--- config.mk ---
export PLATFORM = ihp-sg13g2
export DESIGN_NAME = id_ex_control
export DESIGN_NICKNAME = d
export VERILOG_FILES = /design/src/rtl/id_ex_control.sv
export SDC_FILE = /design/constraint.sdc
export NUM_CORES = 1
export LEC_CHECK = 0
export ABC_CLOCK_PERIOD_IN_PS = 1300
export BUFFER_PORTS_ARGS = -buffer_cell sg13g2_buf_4
export CORE_AREA = 20 20 87 90
export CTS_CLUSTER_DIAMETER = 200
export CTS_CLUSTER_SIZE = 4
export DETAILED_ROUTE_END_ITERATION = 8
export DIE_AREA = 0 0 107 110
export GPL_TIMING_DRIVEN = 0
export HOLD_SLACK_MARGIN = 0.02
export PLACE_DENSITY_LB_ADDON = 0.15
export SYNTH_ARGS = -nofsm -noshare
export SYNTH_HDL_FRONTEND = slang
export SYNTH_SLANG_ARGS = --single-unit
--- constraint.sdc ---
create_clock -name clk -period 1.3 [get_ports clk]
set_input_delay 0.065 -clock clk [delete_from_list [all_inputs] [get_ports clk]]
set_output_delay 0.065 -clock clk [all_outputs]
set_load 0.1 [all_outputs]
--- src/rtl/id_ex_control.sv ---
// Decodes the ID-stage opcode into the main control bundle and registers it as ID/EX.
// Latency: one cycle, ID inputs at edge T appear on ex_* after edge T+1. hazard_stall is combinational.
// Backpressure: stall_ext holds ID/EX; load-use hazards freeze PC/IF-ID and insert bubbles; flush wins.
//
// Ports:
//   clk, reset                     rising-edge clock, synchronous active-high reset
//   id_valid, id_opcode            ID instruction and its opcode instr[6:0]
//   id_rs1, id_rs2, id_rd          ID register fields
//   flush, stall_ext               kill the ID instruction / freeze ID/EX
//   ex_valid, ex_* controls        registered ID/EX control bundle
//   ex_alu_op, ex_rd, ex_illegal   registered ALUOp, destination, undecoded-opcode flag
//   hazard_stall                   freeze PC and IF/ID (combinational)
module id_ex_control #(
  parameter int unsigned ALUOP_W         = 2,
  parameter int unsigned ENABLE_JUMP     = 1,
  parameter int unsigned LOAD_USE_STALLS = 1
) (
  input  logic               clk,
  input  logic               reset,
  input  logic               id_valid,
  input  logic [6:0]         id_opcode,
  input  logic [4:0]         id_rs1,
  input  logic [4:0]         id_rs2,
  input  logic [4:0]         id_rd,
  input  logic               flush,
  input  logic               stall_ext,
  output logic               ex_valid,
  output logic               ex_branch,
  output logic               ex_jump,
  output logic               ex_mem_read,
  output logic               ex_mem_write,
  output logic               ex_mem_to_reg,
  output logic               ex_reg_write,
  output logic               ex_alu_src,
  output logic [ALUOP_W-1:0] ex_alu_op,
  output logic [4:0]         ex_rd,
  output logic               ex_illegal,
  output logic               hazard_stall
);

  localparam logic [6:0] OP_R      = 7'b0110011;
  localparam logic [6:0] OP_I      = 7'b0010011;
  localparam logic [6:0] OP_LOAD   = 7'b0000011;
  localparam logic [6:0] OP_STORE  = 7'b0100011;
  localparam logic [6:0] OP_BRANCH = 7'b1100011;
  localparam logic [6:0] OP_JAL    = 7'b1101111;
  localparam logic [6:0] OP_JALR   = 7'b1100111;
  localparam logic [6:0] OP_LUI    = 7'b0110111;

  localparam logic [ALUOP_W-1:0] ALU_ADD = '0;
  localparam logic [ALUOP_W-1:0] ALU_SUB = ALUOP_W'(1);
  localparam logic [ALUOP_W-1:0] ALU_FUN = ALUOP_W'(2);
  localparam logic [ALUOP_W-1:0] ALU_ILL = {ALUOP_W{1'b1}};

  // The counter holds the stall cycles still owed after the detect cycle.
  localparam logic [1:0] STALL_INIT = 2'(LOAD_USE_STALLS - 1);

  typedef struct packed {
    logic               branch;
    logic               jump;
    logic               mem_read;
    logic               mem_write;
    logic               mem_to_reg;
    logic               reg_write;
    logic               alu_src;
    logic [ALUOP_W-1:0] alu_op;
    logic               illegal;
  } ctl_t;

  ctl_t       dec;
  logic       uses_rs1;
  logic       uses_rs2;
  logic       is_ill;
  logic       jump_ok;
  logic       detect;

  ctl_t       ctl_q, ctl_d;
  logic       valid_q, valid_d;
  logic [4:0] rd_q, rd_d;
  logic [1:0] cnt_q, cnt_d;

  assign jump_ok = (ENABLE_JUMP != 0);

  // Opcode decode
  always_comb begin
    dec      = '0;
    uses_rs1 = 1'b0;
    uses_rs2 = 1'b0;
    is_ill   = 1'b0;
    case (id_opcode)
      OP_R: begin
        dec.reg_write = 1'b1; dec.alu_op = ALU_FUN;
        uses_rs1 = 1'b1; uses_rs2 = 1'b1;
      end
      OP_I: begin
        dec.alu_src = 1'b1; dec.reg_write = 1'b1; dec.alu_op = ALU_FUN;
        uses_rs1 = 1'b1;
      end
      OP_LOAD: begin
        dec.mem_read = 1'b1; dec.mem_to_reg = 1'b1; dec.reg_write = 1'b1;
        dec.alu_src = 1'b1; dec.alu_op = ALU_ADD;
        uses_rs1 = 1'b1;
      end
      OP_STORE: begin
        dec.alu_src = 1'b1; dec.mem_write = 1'b1; dec.alu_op = ALU_ADD;
        uses_rs1 = 1'b1; uses_rs2 = 1'b1;
      end
      OP_BRANCH: begin
        dec.branch = 1'b1; dec.alu_op = ALU_SUB;
        uses_rs1 = 1'b1; uses_rs2 = 1'b1;
      end
      OP_JAL: begin
        dec.jump = 1'b1; dec.reg_write = 1'b1; dec.alu_op = ALU_ADD;
        is_ill = ~jump_ok;
      end
      OP_JALR: begin
        dec.jump = 1'b1; dec.reg_write = 1'b1; dec.alu_src = 1'b1; dec.alu_op = ALU_ADD;
        uses_rs1 = 1'b1;
        is_ill = ~jump_ok;
      end
      OP_LUI: begin
        dec.reg_write = 1'b1; dec.alu_src = 1'b1; dec.alu_op = ALU_ADD;
        is_ill = ~jump_ok;
      end
      default: is_ill = 1'b1;
    endcase
    // An undecoded opcode reads no registers, so it can never trigger a hazard.
    if (is_ill) begin
      dec         = '0;
      dec.alu_op  = ALU_ILL;
      dec.illegal = 1'b1;
      uses_rs1    = 1'b0;
      uses_rs2    = 1'b0;
    end
  end

  assign detect = id_valid & valid_q & ctl_q.mem_read & (rd_q != 5'd0) &
                  (((rd_q == id_rs1) & uses_rs1) | ((rd_q == id_rs2) & uses_rs2));

  assign hazard_stall = ~flush & (detect | (cnt_q != 2'd0));

  // ID/EX next state: flush > stall_ext (hold) > hazard bubble > load
  always_comb begin
    ctl_d   = ctl_q;
    valid_d = valid_q;
    rd_d    = rd_q;
    cnt_d   = cnt_q;
    if (flush) begin
      ctl_d = '0; valid_d = 1'b0; rd_d = 5'd0; cnt_d = 2'd0;
    end else if (!stall_ext) begin
      if (hazard_stall) begin
        ctl_d = '0; valid_d = 1'b0; rd_d = 5'd0;
        cnt_d = (cnt_q == 2'd0) ? STALL_INIT : cnt_q - 2'd1;
      end else if (id_valid) begin
        ctl_d = dec; valid_d = 1'b1; rd_d = id_rd;
      end else begin
        ctl_d = '0; valid_d = 1'b0; rd_d = 5'd0;
      end
    end
  end

  always_ff @(posedge clk) begin
    if (reset) begin
      ctl_q   <= '0;
      valid_q <= 1'b0;
      rd_q    <= 5'd0;
      cnt_q   <= 2'd0;
    end else begin
      ctl_q   <= ctl_d;
      valid_q <= valid_d;
      rd_q    <= rd_d;
      cnt_q   <= cnt_d;
    end
  end

  assign ex_valid      = valid_q;
  assign ex_branch     = ctl_q.branch;
  assign ex_jump       = ctl_q.jump;
  assign ex_mem_read   = ctl_q.mem_read;
  assign ex_mem_write  = ctl_q.mem_write;
  assign ex_mem_to_reg = ctl_q.mem_to_reg;
  assign ex_reg_write  = ctl_q.reg_write;
  assign ex_alu_src    = ctl_q.alu_src;
  assign ex_alu_op     = ctl_q.alu_op;
  assign ex_rd         = rd_q;
  assign ex_illegal    = ctl_q.illegal;

endmodule

Word level (Yosys, flattened, before mapping)
Cells that the tools add are included.

word-level totals
  register bits after elaboration = 18
  word-level logic and storage cells = 65

operators by class
  $add $sub $neg = 1
  equality and inequality tests = 10
  mux-type cells = 19
  bitwise operators = 11
  reduce and logical (&&, ||, !) cells = 12

operators with widths
  kind                                                                   number
  10-bit two-way mux                                                     3
  7-bit by 6-bit equality test with 1-bit output, second input constant  3
  7-bit equality test, second input constant                             3
  1-bit two-way mux                                                      12
  6-bit OR reduction                                                     2
  5-bit equality test                                                    2
  5-bit two-way mux                                                      2
  8-bit OR reduction                                                     1
  1-bit AND                                                              7
  7-bit by 2-bit equality test with 1-bit output, second input constant  1
  7-bit by 5-bit equality test with 1-bit output, second input constant  1
  2-bit OR reduction                                                     3
  5-bit nonzero test                                                     1
  5-bit OR reduction                                                     1
  2-bit one-hot mux with 2 select lines                                  1
  3-bit OR reduction                                                     1
  2-bit logical NOT                                                      1
  2-bit two-way mux                                                      1
  1-bit inverter                                                         2
  1-bit OR                                                               2
  2-bit AND reduction                                                    1
  2-bit nonzero test                                                     1
  2-bit by 1-bit subtractor with 2-bit output, second input constant     1

Longest topological paths before layout
Gate-level depths: netlist (run 1).

  word-level depth = 10
  depth in mapped cells = 7
  depth with buffers taken out = 5

Worst setup path before layout (run 1)
OpenSTA, ideal clock, no wires.

  path type = reg2out
  start = register rd_q[3] (netlist: ex_rd[3])
  end = output hazard_stall
  arrival time = 1.470 ns
  data required time = 1.235 ns
  slack = -0.235 ns
  cell stages (with the launch flop) = 6
  cell sequence = dfrbpq_1 > xor2_1 > nor4_2 > nand4_1 > a21oi_2 > a21o_1

on the way
  word-level cells in the longest chain between the ends = 6
  elaborated cells between the ends (all ways) = 10

RTL lines
  element                   line  source
  start: declaration        79    logic [4:0] rd_q, rd_d;
  start signal: assignment  171   rd_q <= rd_d;
  5-bit equality test       138   (((rd_q == id_rs1) & uses_rs1) | ((rd_q == id_rs2) & uses_rs2));
  1-bit AND                 138
  1-bit OR                  138
  1-bit AND *               137   assign detect = id_valid & valid_q & ctl_q.mem_read & (rd_q != 5'd0) &
  1-bit OR *                140   assign hazard_stall = ~flush & (detect | (cnt_q != 2'd0));
  1-bit AND *               140
  end: declaration          38    output logic hazard_stall

Mark *: on every way between the ends. The rest lies on a longest branch, timed or not.

Worst setup path after layout (run 1)
Ends and elaborated chain as after synthesis.

==> results of run 1 <==
routing by layer:
layer / vias up / track usage
Metal1: 594 / -
Metal2: 456 / 0.1453
Metal5: - / 0
Metal4: 2 / 0.004414
Metal3: 38 / 0.09331
sequential cells by signal, indices dropped and copies added, names as in the netlist:
| register | cells |
|---|---|
| ex_rd | 5 |
| cnt_q | 2 |
| ex_alu_op | 2 |
| ex_alu_src | 1 |
| ex_branch | 1 |
| ex_illegal | 1 |
| ex_jump | 1 |
| ex_mem_read | 1 |
| ex_mem_write | 1 |
| ex_reg_write | 1 |
| ex_valid | 1 |
cell families after synthesis:
family,count (synthesis),synth area share
XOR/XNOR,11,0.08163
flip-flops,17,0.4258
AND/OR/NAND/NOR,63,0.2987
other,1,0.003711
AO/OA/AOI/OAI,27,0.1354
buffers and inverters,11,0.05473
cell type report:
cell class,count,area (um2),area share
plain buffers,7,85.28,0.02962
repair buffers,53,734.8,0.2552
inverters,4,21.77,0.007561
clock buffers,5,45.36,0.01575
flip-flops and latches,17,841.9,0.2924
tie cells,17,123.4,0.04285
multi-input cells,101,1011,0.3510
clock inverters,3,16.33,0.005671
power by group through the flow:
stage | Clock [mW] | Sequential [mW] | Combinational, mW
finish | 0.200 | 0.718 | 0.156
floorplan | 0 | 0.753 | 0.0554
CTS | 0.210 | 0.718 | 0.153
global placement | 0 | 0.730 | 0.144
global route | 0.234 | 0.717 | 0.168
detailed placement | 0 | 0.730 | 0.151
worst max path at each step:
stage                        startpoint                    end  slack (ps)  cells after the start
5_1_grt           ex_rd[3]$_SDFFE_PP0N_           hazard_stall         -40                      6
3_3_place_gp      ex_rd[3]$_SDFFE_PP0N_           hazard_stall         140                      6
4_1_cts           ex_rd[3]$_SDFFE_PP0N_           hazard_stall           7                      6
6_report          ex_rd[3]$_SDFFE_PP0N_           hazard_stall          60                      6
2_1_floorplan  ex_mem_read$_SDFFE_PP0N_           hazard_stall          50                      4
3_5_place_dp               id_opcode[5]  ex_rd[0]$_SDFFE_PP0N_        -150                      9
Yosys cell counts (all sizes together) (2+ instances only):
cell type,n,area share
a21o,2,0.013
a21oi,5,0.026
and2,5,0.023
and4,2,0.015
buf,7,0.044
dfrbpq,17,0.43
inv,4,0.011
nand2,24,0.091
nand3,4,0.019
nand4,3,0.017
nor2,5,0.019
nor2b,5,0.025
nor3,2,0.0093
nor4,6,0.039
o21ai,18,0.083
or2,2,0.0093
or3,2,0.015
xnor2,2,0.015
xor2,9,0.067
worst reg2reg max path, stage delays in order, from the launching register on:
cell and delay, ps:
dfrbpq_2 220, xor2_1 120, nor4_2 160, nand4_1 150, a21oi_2 130, buf_8 110, buf_4 110, o21ai_1 80
stage by stage:
step	worst slack, ps	util
5_1_grt	-41.83	0.6716
3_5_place_dp	-151.2	0.6382
4_1_cts	7.020	0.6661
6_report	56.89	0.6716
3_3_place_gp	142.3	0.6280
2_1_floorplan	45.97	-
repair_timing:
action                                 CTS  global route
pin swaps                                3             2
hold buffers                             2             1
endpoints found under the hold margin    1             1
gates resized for setup                  2             2
setup endpoints to repair                9             6
setup buffers                            2             0
==> impl_metrics.yaml, run 1 <==
clock_tree:
  path_clk_slew_ps: 50
  clk_path_buf_depth: 2
  cts_tree: "done"
  cts-root-buf: "buf_2"
  cts_sinks: 17
  cts_buffers: 5
  worstSkewPairLatency_ps: 190
  htreeDepth: 2
drt:
  dr_wl_metal4_um: 223
  drt-initial-drc-count: 48
  metal3_wirelength_mm: 2.092
  wl_per_cell_um: 22.30
  drc_errors: 0
  wirelength_mm: 4.616
  drt_first_pass_iters: 4
  vias: 1090
  routed.top_layer: "Metal5"
  ant_nets: 0
  vias_per_cell: 5.266
  wl_metal2_mm: 2.273
place:
  dp_hpwl_mm: 3.909
  dp_cells: 194
  gp_congestion: 0.5065
  dpl_cell_area_um2: 2736
  portBuffers: 42
critical_path:
  reg2reg_depth: 7
  path_max_fanout: 5
  worstReg2RegEnd: "ex_rd[0]$_SDFFE_PP0N_"
  crit_required_ps: 1240
  r2r_setup_slack_ps: 110
  path_cells: "xor2_1, nor4_2, nand4_1, a21oi_2, a21o_2, buf_8"
  arrival_ps: 1180
  critPathBufInv: 1
  crit_slowest_cell: "dfrbpq_2"
  cp-end-kind: "output port"
  start_kind: "register"
  critical-path-top-delay-family: "simple AND/OR/NAND/NOR gates"
  critPathMaxStageDelay_ps: 220
  reg2reg_from: "ex_rd[3]$_SDFFE_PP0N_"
  critPathKind: "reg -> out"
sta:
  final_max_slew_viol_count: 0
  hold_viol: 0
  min_period_ps: 1243
  setup_viol: 0
  relSlewSlack: 0.9003
  worstMarginPinSlew_ps: 250.0
  grt_setup_unrepaired: "yes"
  timing.hold.ws_ps: 40.66
  fmax_ghz: 0.8044
  setup_tns_ps: 0
  finClkSkew_ps: 3.930
  drv_fanout: 0
  timing.final.crit_share: 0.9562
power:
  p_leak_nw: 109.5
  p_sw_frac: 0.1879
  p_switching_uw: 201.9
  intPower_uw: 872.8
  pwr-share-comb: 0.145
  power_density_nw_per_um2: 373.3
  clkPwrFrac: 0.186
  ir_drop_v: 0.003388
  p_total_mw: 1.075
  p_seq_frac: 0.668
floorplan:
  die_h_um: 110
  ios: 44
  initial_utilization: 0.4562
  num_rows: 17
  coreArea_um2: 4287
  design.die.area_um2: 11770
  tap_cells: 0
  die_w_um: 107
synthesis:
  ys.warnings.count: 1
  syn_inst: 130
  avgSynthCellArea_um2: 15.05
  synth_sequential_area_ratio: 0.4258
  ys_types: 31
  ys_ff_latch: 17
  synth_ff_type: "dfrbpq_1"
  syn_area_um2: 1956
cells_and_area:
  drive_above_1_share: 0.3092
  final_cell_mix: "buf_4 (42), nand2_1 (23), o21ai_1 (18)"
  area_delta_synth_final_pct: 47.22
  fin_nets: 233
  stdcell_area_um2: 2879
  n_antenna_cell: 0
  final_common_cell: "buf_4"
  fillerInstances: 217
  fin_cells: 207
min_path:
  hp-class: "in -> reg"
  hold-path-endpoint: "ex_rd[4]$_SDFFE_PP0N_"
  hold_start: "id_rd[4]"
  hold_path_depth: 3
global_route:
  grt.total_usage: 0.05937
  antenna_found_initial: 0
  overflow: 0
  grt_pass1_wl_mm: 7.408
  grt_max_degree: 9
  grt_pass1_vias: 1184
run:
  drv_cap: 0
run_status:
  status: "finished clean"
(Power assumes the default switching activity.)
==> run 2: changes to the inputs <==
- BUFFER_PORTS_ARGS: -buffer_cell sg13g2_buf_4 -> -buffer_cell sg13g2_buf_2
- CTS_CLUSTER_DIAMETER: 200 -> default
==> impl_metrics.yaml, run 2 (same netlist as run 1, synthesis figures left out) <==
floorplan:
  tap_cells: 0
  num_rows: 17
  design.die.area_um2: 11770
  coreArea_um2: 4287
  initial_utilization: 0.4562
  die_h_um: 110
  die_w_um: 107
  ios: 44
critical_path:
  start_kind: "register"
  crit_required_ps: 1240
  reg2reg_from: "ex_rd[3]$_SDFFE_PP0N_"
  path_max_fanout: 5
  reg2reg_depth: 7
  crit_path_start: "ex_rd[3]$_SDFFE_PP0N_"
  critPathKind: "reg -> out"
  cp-end-kind: "output port"
  arrival_ps: 1180
run_status:
  status: "finished clean"
clock_tree:
  worstSkewPairLatency_ps: 190
  cts-root-buf: "buf_2"
  clk_path_buf_depth: 2
  cts_buffers: 5
  cts_sinks: 17
  cts_tree: "done"
  path_clk_slew_ps: 50
  htreeDepth: 2
global_route:
  grt_pass1_vias: 1172
  grt.total_usage: 0.05955
  overflow: 0
  grt_pass1_wl_mm: 7.524
  grt_max_degree: 9
  antenna_found_initial: 0
drt:
  ant_nets: 0
  vias: 1159
  wl_per_cell_um: 22.81
  drt_first_pass_iters: 4
  drt-initial-drc-count: 42
  wirelength_mm: 4.858
  vias_per_cell: 5.441
  drc_errors: 0
sta:
  relSlewSlack: 0.8963
  grt_setup_unrepaired: "yes"
  fmax_ghz: 0.8044
  finClkSkew_ps: 3.851
  timing.final.crit_share: 0.9562
  setup_viol: 0
  final_max_slew_viol_count: 0
  setup_tns_ps: 0
  timing.hold.ws_ps: 39.38
  min_period_ps: 1243
  drv_fanout: 0
  worstMarginPinSlew_ps: 260.0
  hold_viol: 0
cells_and_area:
  n_antenna_cell: 0
  area_delta_synth_final_pct: 38.50
  largest_reg_flops: 5
  final_common_cell: "buf_2"
  fillerInstances: 230
  fin_nets: 239
  final_util: 0.6318
  final_cell_mix: "buf_2 (50), nand2_1 (23), o21ai_1 (18)"
  drive_above_1_share: 0.3052
run:
  drv_cap: 0
place:
  portBuffers: 42
  gp_congestion: 0.5066
  dp_hpwl_mm: 3.893
min_path:
  hold_start: "id_rd[2]"
  hp-class: "in -> reg"
  hold_path_depth: 3
power:
  power_density_nw_per_um2: 389.6
  p_leak_nw: 114.5
  ir_drop_v: 0.003951
  p_total_mw: 1.055
run 2: changes by cell type in the layout (fill, tap and decap cells not counted):
cell | previous run | this run
buf_2 | 7 | 50
buf_4 | 42 | 0
buf_1 | 10 | 16
buf_16 | 0 | 1
buf_8 | 3 | 2
dlygate4sd3_1 | 3 | 2
run 2: worst paths after layout:
path / endpoint / slack [ps]
max reg2reg: ex_alu_op[1]$_SDFFE_PP0N_ / 90
min: ex_rd[2]$_SDFFE_PP0N_ / 40
min reg2reg: ex_alu_src$_SDFFE_PP0N_ / 290
max: hazard_stall / 60
run 2: report_power, final:
| group | switching [mW] | internal, mW | total [mW] |
|---|---|---|---|
| Clock | 0.115 | 0.0831 | 0.199 |
| Sequential | 0.00415 | 0.714 | 0.718 |
| Combinational | 0.0826 | 0.0561 | 0.139 |
| Total | 0.202 | 0.853 | 1.06 |
run 2: per-stage QoR:
step                      std cells  worst slack [ps]  cell area [um2]
after floorplan                 146             45.97             2083
after global placement          188             93.38             2464
after detailed placement        194            -115.3             2508
after CTS                       206             5.722             2633
after global routing            213            -26.46             2709
final                           213             56.89             2709
run 2: timing repair:
| action | CTS | global route |
|---|---|---|
| hold buffers | 2 | 0 |
| endpoints found under the setup margin | 9 | 13 |
| gates resized for setup | 3 | 3 |
| hold endpoints to repair | 1 | 0 |
| pin swaps | 1 | 5 |
| setup buffers | 2 | 7 |
run 2: worst max-delay path, stage by stage, from the launching register on:
cell and delay, ps:
dfrbpq_2 210, xor2_1 110, nor4_2 160, nand4_1 150, a21oi_2 140, a21o_2 130
buf_16 90
run 2: layout make-up:
class,instances,area (um2),share of cell area
buffer,7,85.28,0.03148
clock buffer,5,45.36,0.01674
clock inverter,3,16.33,0.006028
inverter,4,21.77,0.008038
multi-input combinational,101,1011,0.3731
sequential,17,841.9,0.3108
tie,17,123.4,0.04555
timing repair buffer,59,564.3,0.2083
run 2: metal layers:
metal	up-vias	GRT usage	routed length, um
Metal1	606	-	-
Metal2	522	0.1453	2532
Metal3	31	0.09745	2199
Metal4	0	0	127
Metal5	-	0	0
==> run 3: changes to the inputs <==
- HOLD_SLACK_MARGIN: 0.02 -> 0.06
==> impl_metrics.yaml, run 3 (same netlist as run 1, synthesis figures left out) <==
run_status:
  status: "finished clean"
global_route:
  grt.total_usage: 0.06125
  grt_pass1_wl_mm: 7.732
  antenna_found_initial: 0
  overflow: 0
  grt_max_degree: 9
  grt_pass1_vias: 1197
min_path:
  hold_path_depth: 3
  hp-class: "in -> reg"
  hold_start: "flush"
  hold-path-endpoint: "cnt_q[0]$_SDFFE_PP0P_"
clock_tree:
  path_clk_slew_ps: 50
  cts_buffers: 5
  clk_path_buf_depth: 2
  cts-root-buf: "buf_2"
  htreeDepth: 2
  cts_sinks: 17
  worstSkewPairLatency_ps: 190
  cts_tree: "done"
floorplan:
  ios: 44
  tap_cells: 0
  design.die.area_um2: 11770
  die_h_um: 110
  coreArea_um2: 4287
  initial_utilization: 0.4562
  num_rows: 17
  die_w_um: 107
critical_path:
  start_kind: "register"
  reg2reg_from: "ex_rd[3]$_SDFFE_PP0N_"
  cp-end-kind: "output port"
  critPathMaxStageDelay_ps: 210
  path_max_fanout: 5
  worstReg2RegEnd: "ex_alu_op[1]$_SDFFE_PP0N_"
  crit_slowest_cell: "dfrbpq_2"
  path_cells: "xor2_1, nor4_2, nand4_1, a21oi_2, a21o_2, buf_16"
  r2r_setup_slack_ps: 90
  reg2reg_depth: 7
  arrival_ps: 1180
  critical-path-top-delay-family: "simple AND/OR/NAND/NOR gates"
  critPathBufInv: 1
  critPathKind: "reg -> out"
  crit_required_ps: 1240
sta:
  worstMarginPinSlew_ps: 245.9
  drv_fanout: 0
  grt_setup_unrepaired: "yes"
  final_max_slew_viol_count: 0
  finClkSkew_ps: 4.800
  timing.final.crit_share: 0.9597
  relSlewSlack: 0.9019
  setup_viol: 0
  setup_ws_ps: 52.36
  min_period_ps: 1248
  timing.hold.ws_ps: 99.40
  fmax_ghz: 0.8015
  hold_viol: 0
power:
  ir_drop_v: 0.003674
  power_density_nw_per_um2: 379.0
  p_leak_nw: 110.2
  p_total_mw: 1.070
drt:
  wl_per_cell_um: 22.81
  ant_nets: 0
  drt-initial-drc-count: 48
  wirelength_mm: 5.018
  vias: 1186
  vias_per_cell: 5.391
  drc_errors: 0
  drt_first_pass_iters: 4
place:
  gp_congestion: 0.5066
  dp_hpwl_mm: 3.893
  portBuffers: 42
  dpl_cell_area_um2: 2508
  dp_cells: 194
  dp_worst_setup_slack_ps: -115.3
cells_and_area:
  n_antenna_cell: 0
  final_common_cell: "buf_2"
  area_delta_synth_final_pct: 44.34
  fin_nets: 246
  fin_cells: 220
  drive_above_1_share: 0.2955
  largest_reg_flops: 5
  stdcell_area_um2: 2823
  final_cell_mix: "buf_2 (50), nand2_1 (23), o21ai_1 (18)"
run:
  drv_cap: 0
==> run 3: power by group <==
group | total, mW | internal, mW | switching [mW]
registers | 0.718 | 0.714 | 0.00418
clock network | 0.200 | 0.0831 | 0.117
logic | 0.152 | 0.0674 | 0.0843
==> run 3: repair_timing <==
| item | in CTS | in global routing |
|---|---|---|
| resized for setup | 3 | 3 |
| hold endpoints to repair | 7 | 0 |
| hold buffers | 9 | 0 |
| setup endpoints to repair | 9 | 13 |
| pin swaps | 1 | 5 |
| setup buffers | 2 | 7 |
==> run 3: final cells by class <==
cell class	count	area (um2)
Multi-Input combinational cell	101	1011
Clock buffer	5	45.36
Tie cell	17	123.4
Inverter	4	21.77
Timing Repair Buffer	66	678.6
Clock inverter	3	16.33
Buffer	7	85.28
Sequential cell	17	841.9
Fill cell	220	1464
==> run 3: tightest hold or removal path, delay by kind of cell <==
family                 cells  cell delay (ps)
buffers and inverters      1               60
AND/OR/NAND/NOR            2              120
==> run 3: metal layers <==
metal / wire [um] / global-route usage / part of all wire
Metal3: 2211 / 0.09873 / 0.44
Metal4: 119 / 0 / 0.024
Metal2: 2687 / 0.1513 / 0.54
Metal5: 0 / 0 / 0
==> run 3: worst max-delay path by stage <==
| stage | from | endpoint | slack (ps) | depth (start not counted) |
|---|---|---|---|---|
| 6_report | ex_rd[3]$_SDFFE_PP0N_ | hazard_stall | 50 | 6 |
| 3_5_place_dp | id_opcode[5] | ex_alu_op[1]$_SDFFE_PP0N_ | -120 | 9 |
| 2_1_floorplan | ex_mem_read$_SDFFE_PP0N_ | hazard_stall | 50 | 4 |
| 5_1_grt | ex_rd[2]$_SDFFE_PP0N_ | hazard_stall | -30 | 6 |
| 3_3_place_gp | ex_rd[3]$_SDFFE_PP0N_ | hazard_stall | 90 | 6 |
| 4_1_cts | ex_rd[1]$_SDFFE_PP0N_ | hazard_stall | 6 | 6 |
==> run 3: through the flow <==
| stage | setup TNS, ps | util |
|---|---|---|
| floorplan | 0 | - |
| global placement | 0 | 0.5747 |
| detailed placement | -860.3 | 0.5849 |
| CTS | 0 | 0.6407 |
| global route | -26.46 | 0.6585 |
| finish | 0 | 0.6585 |
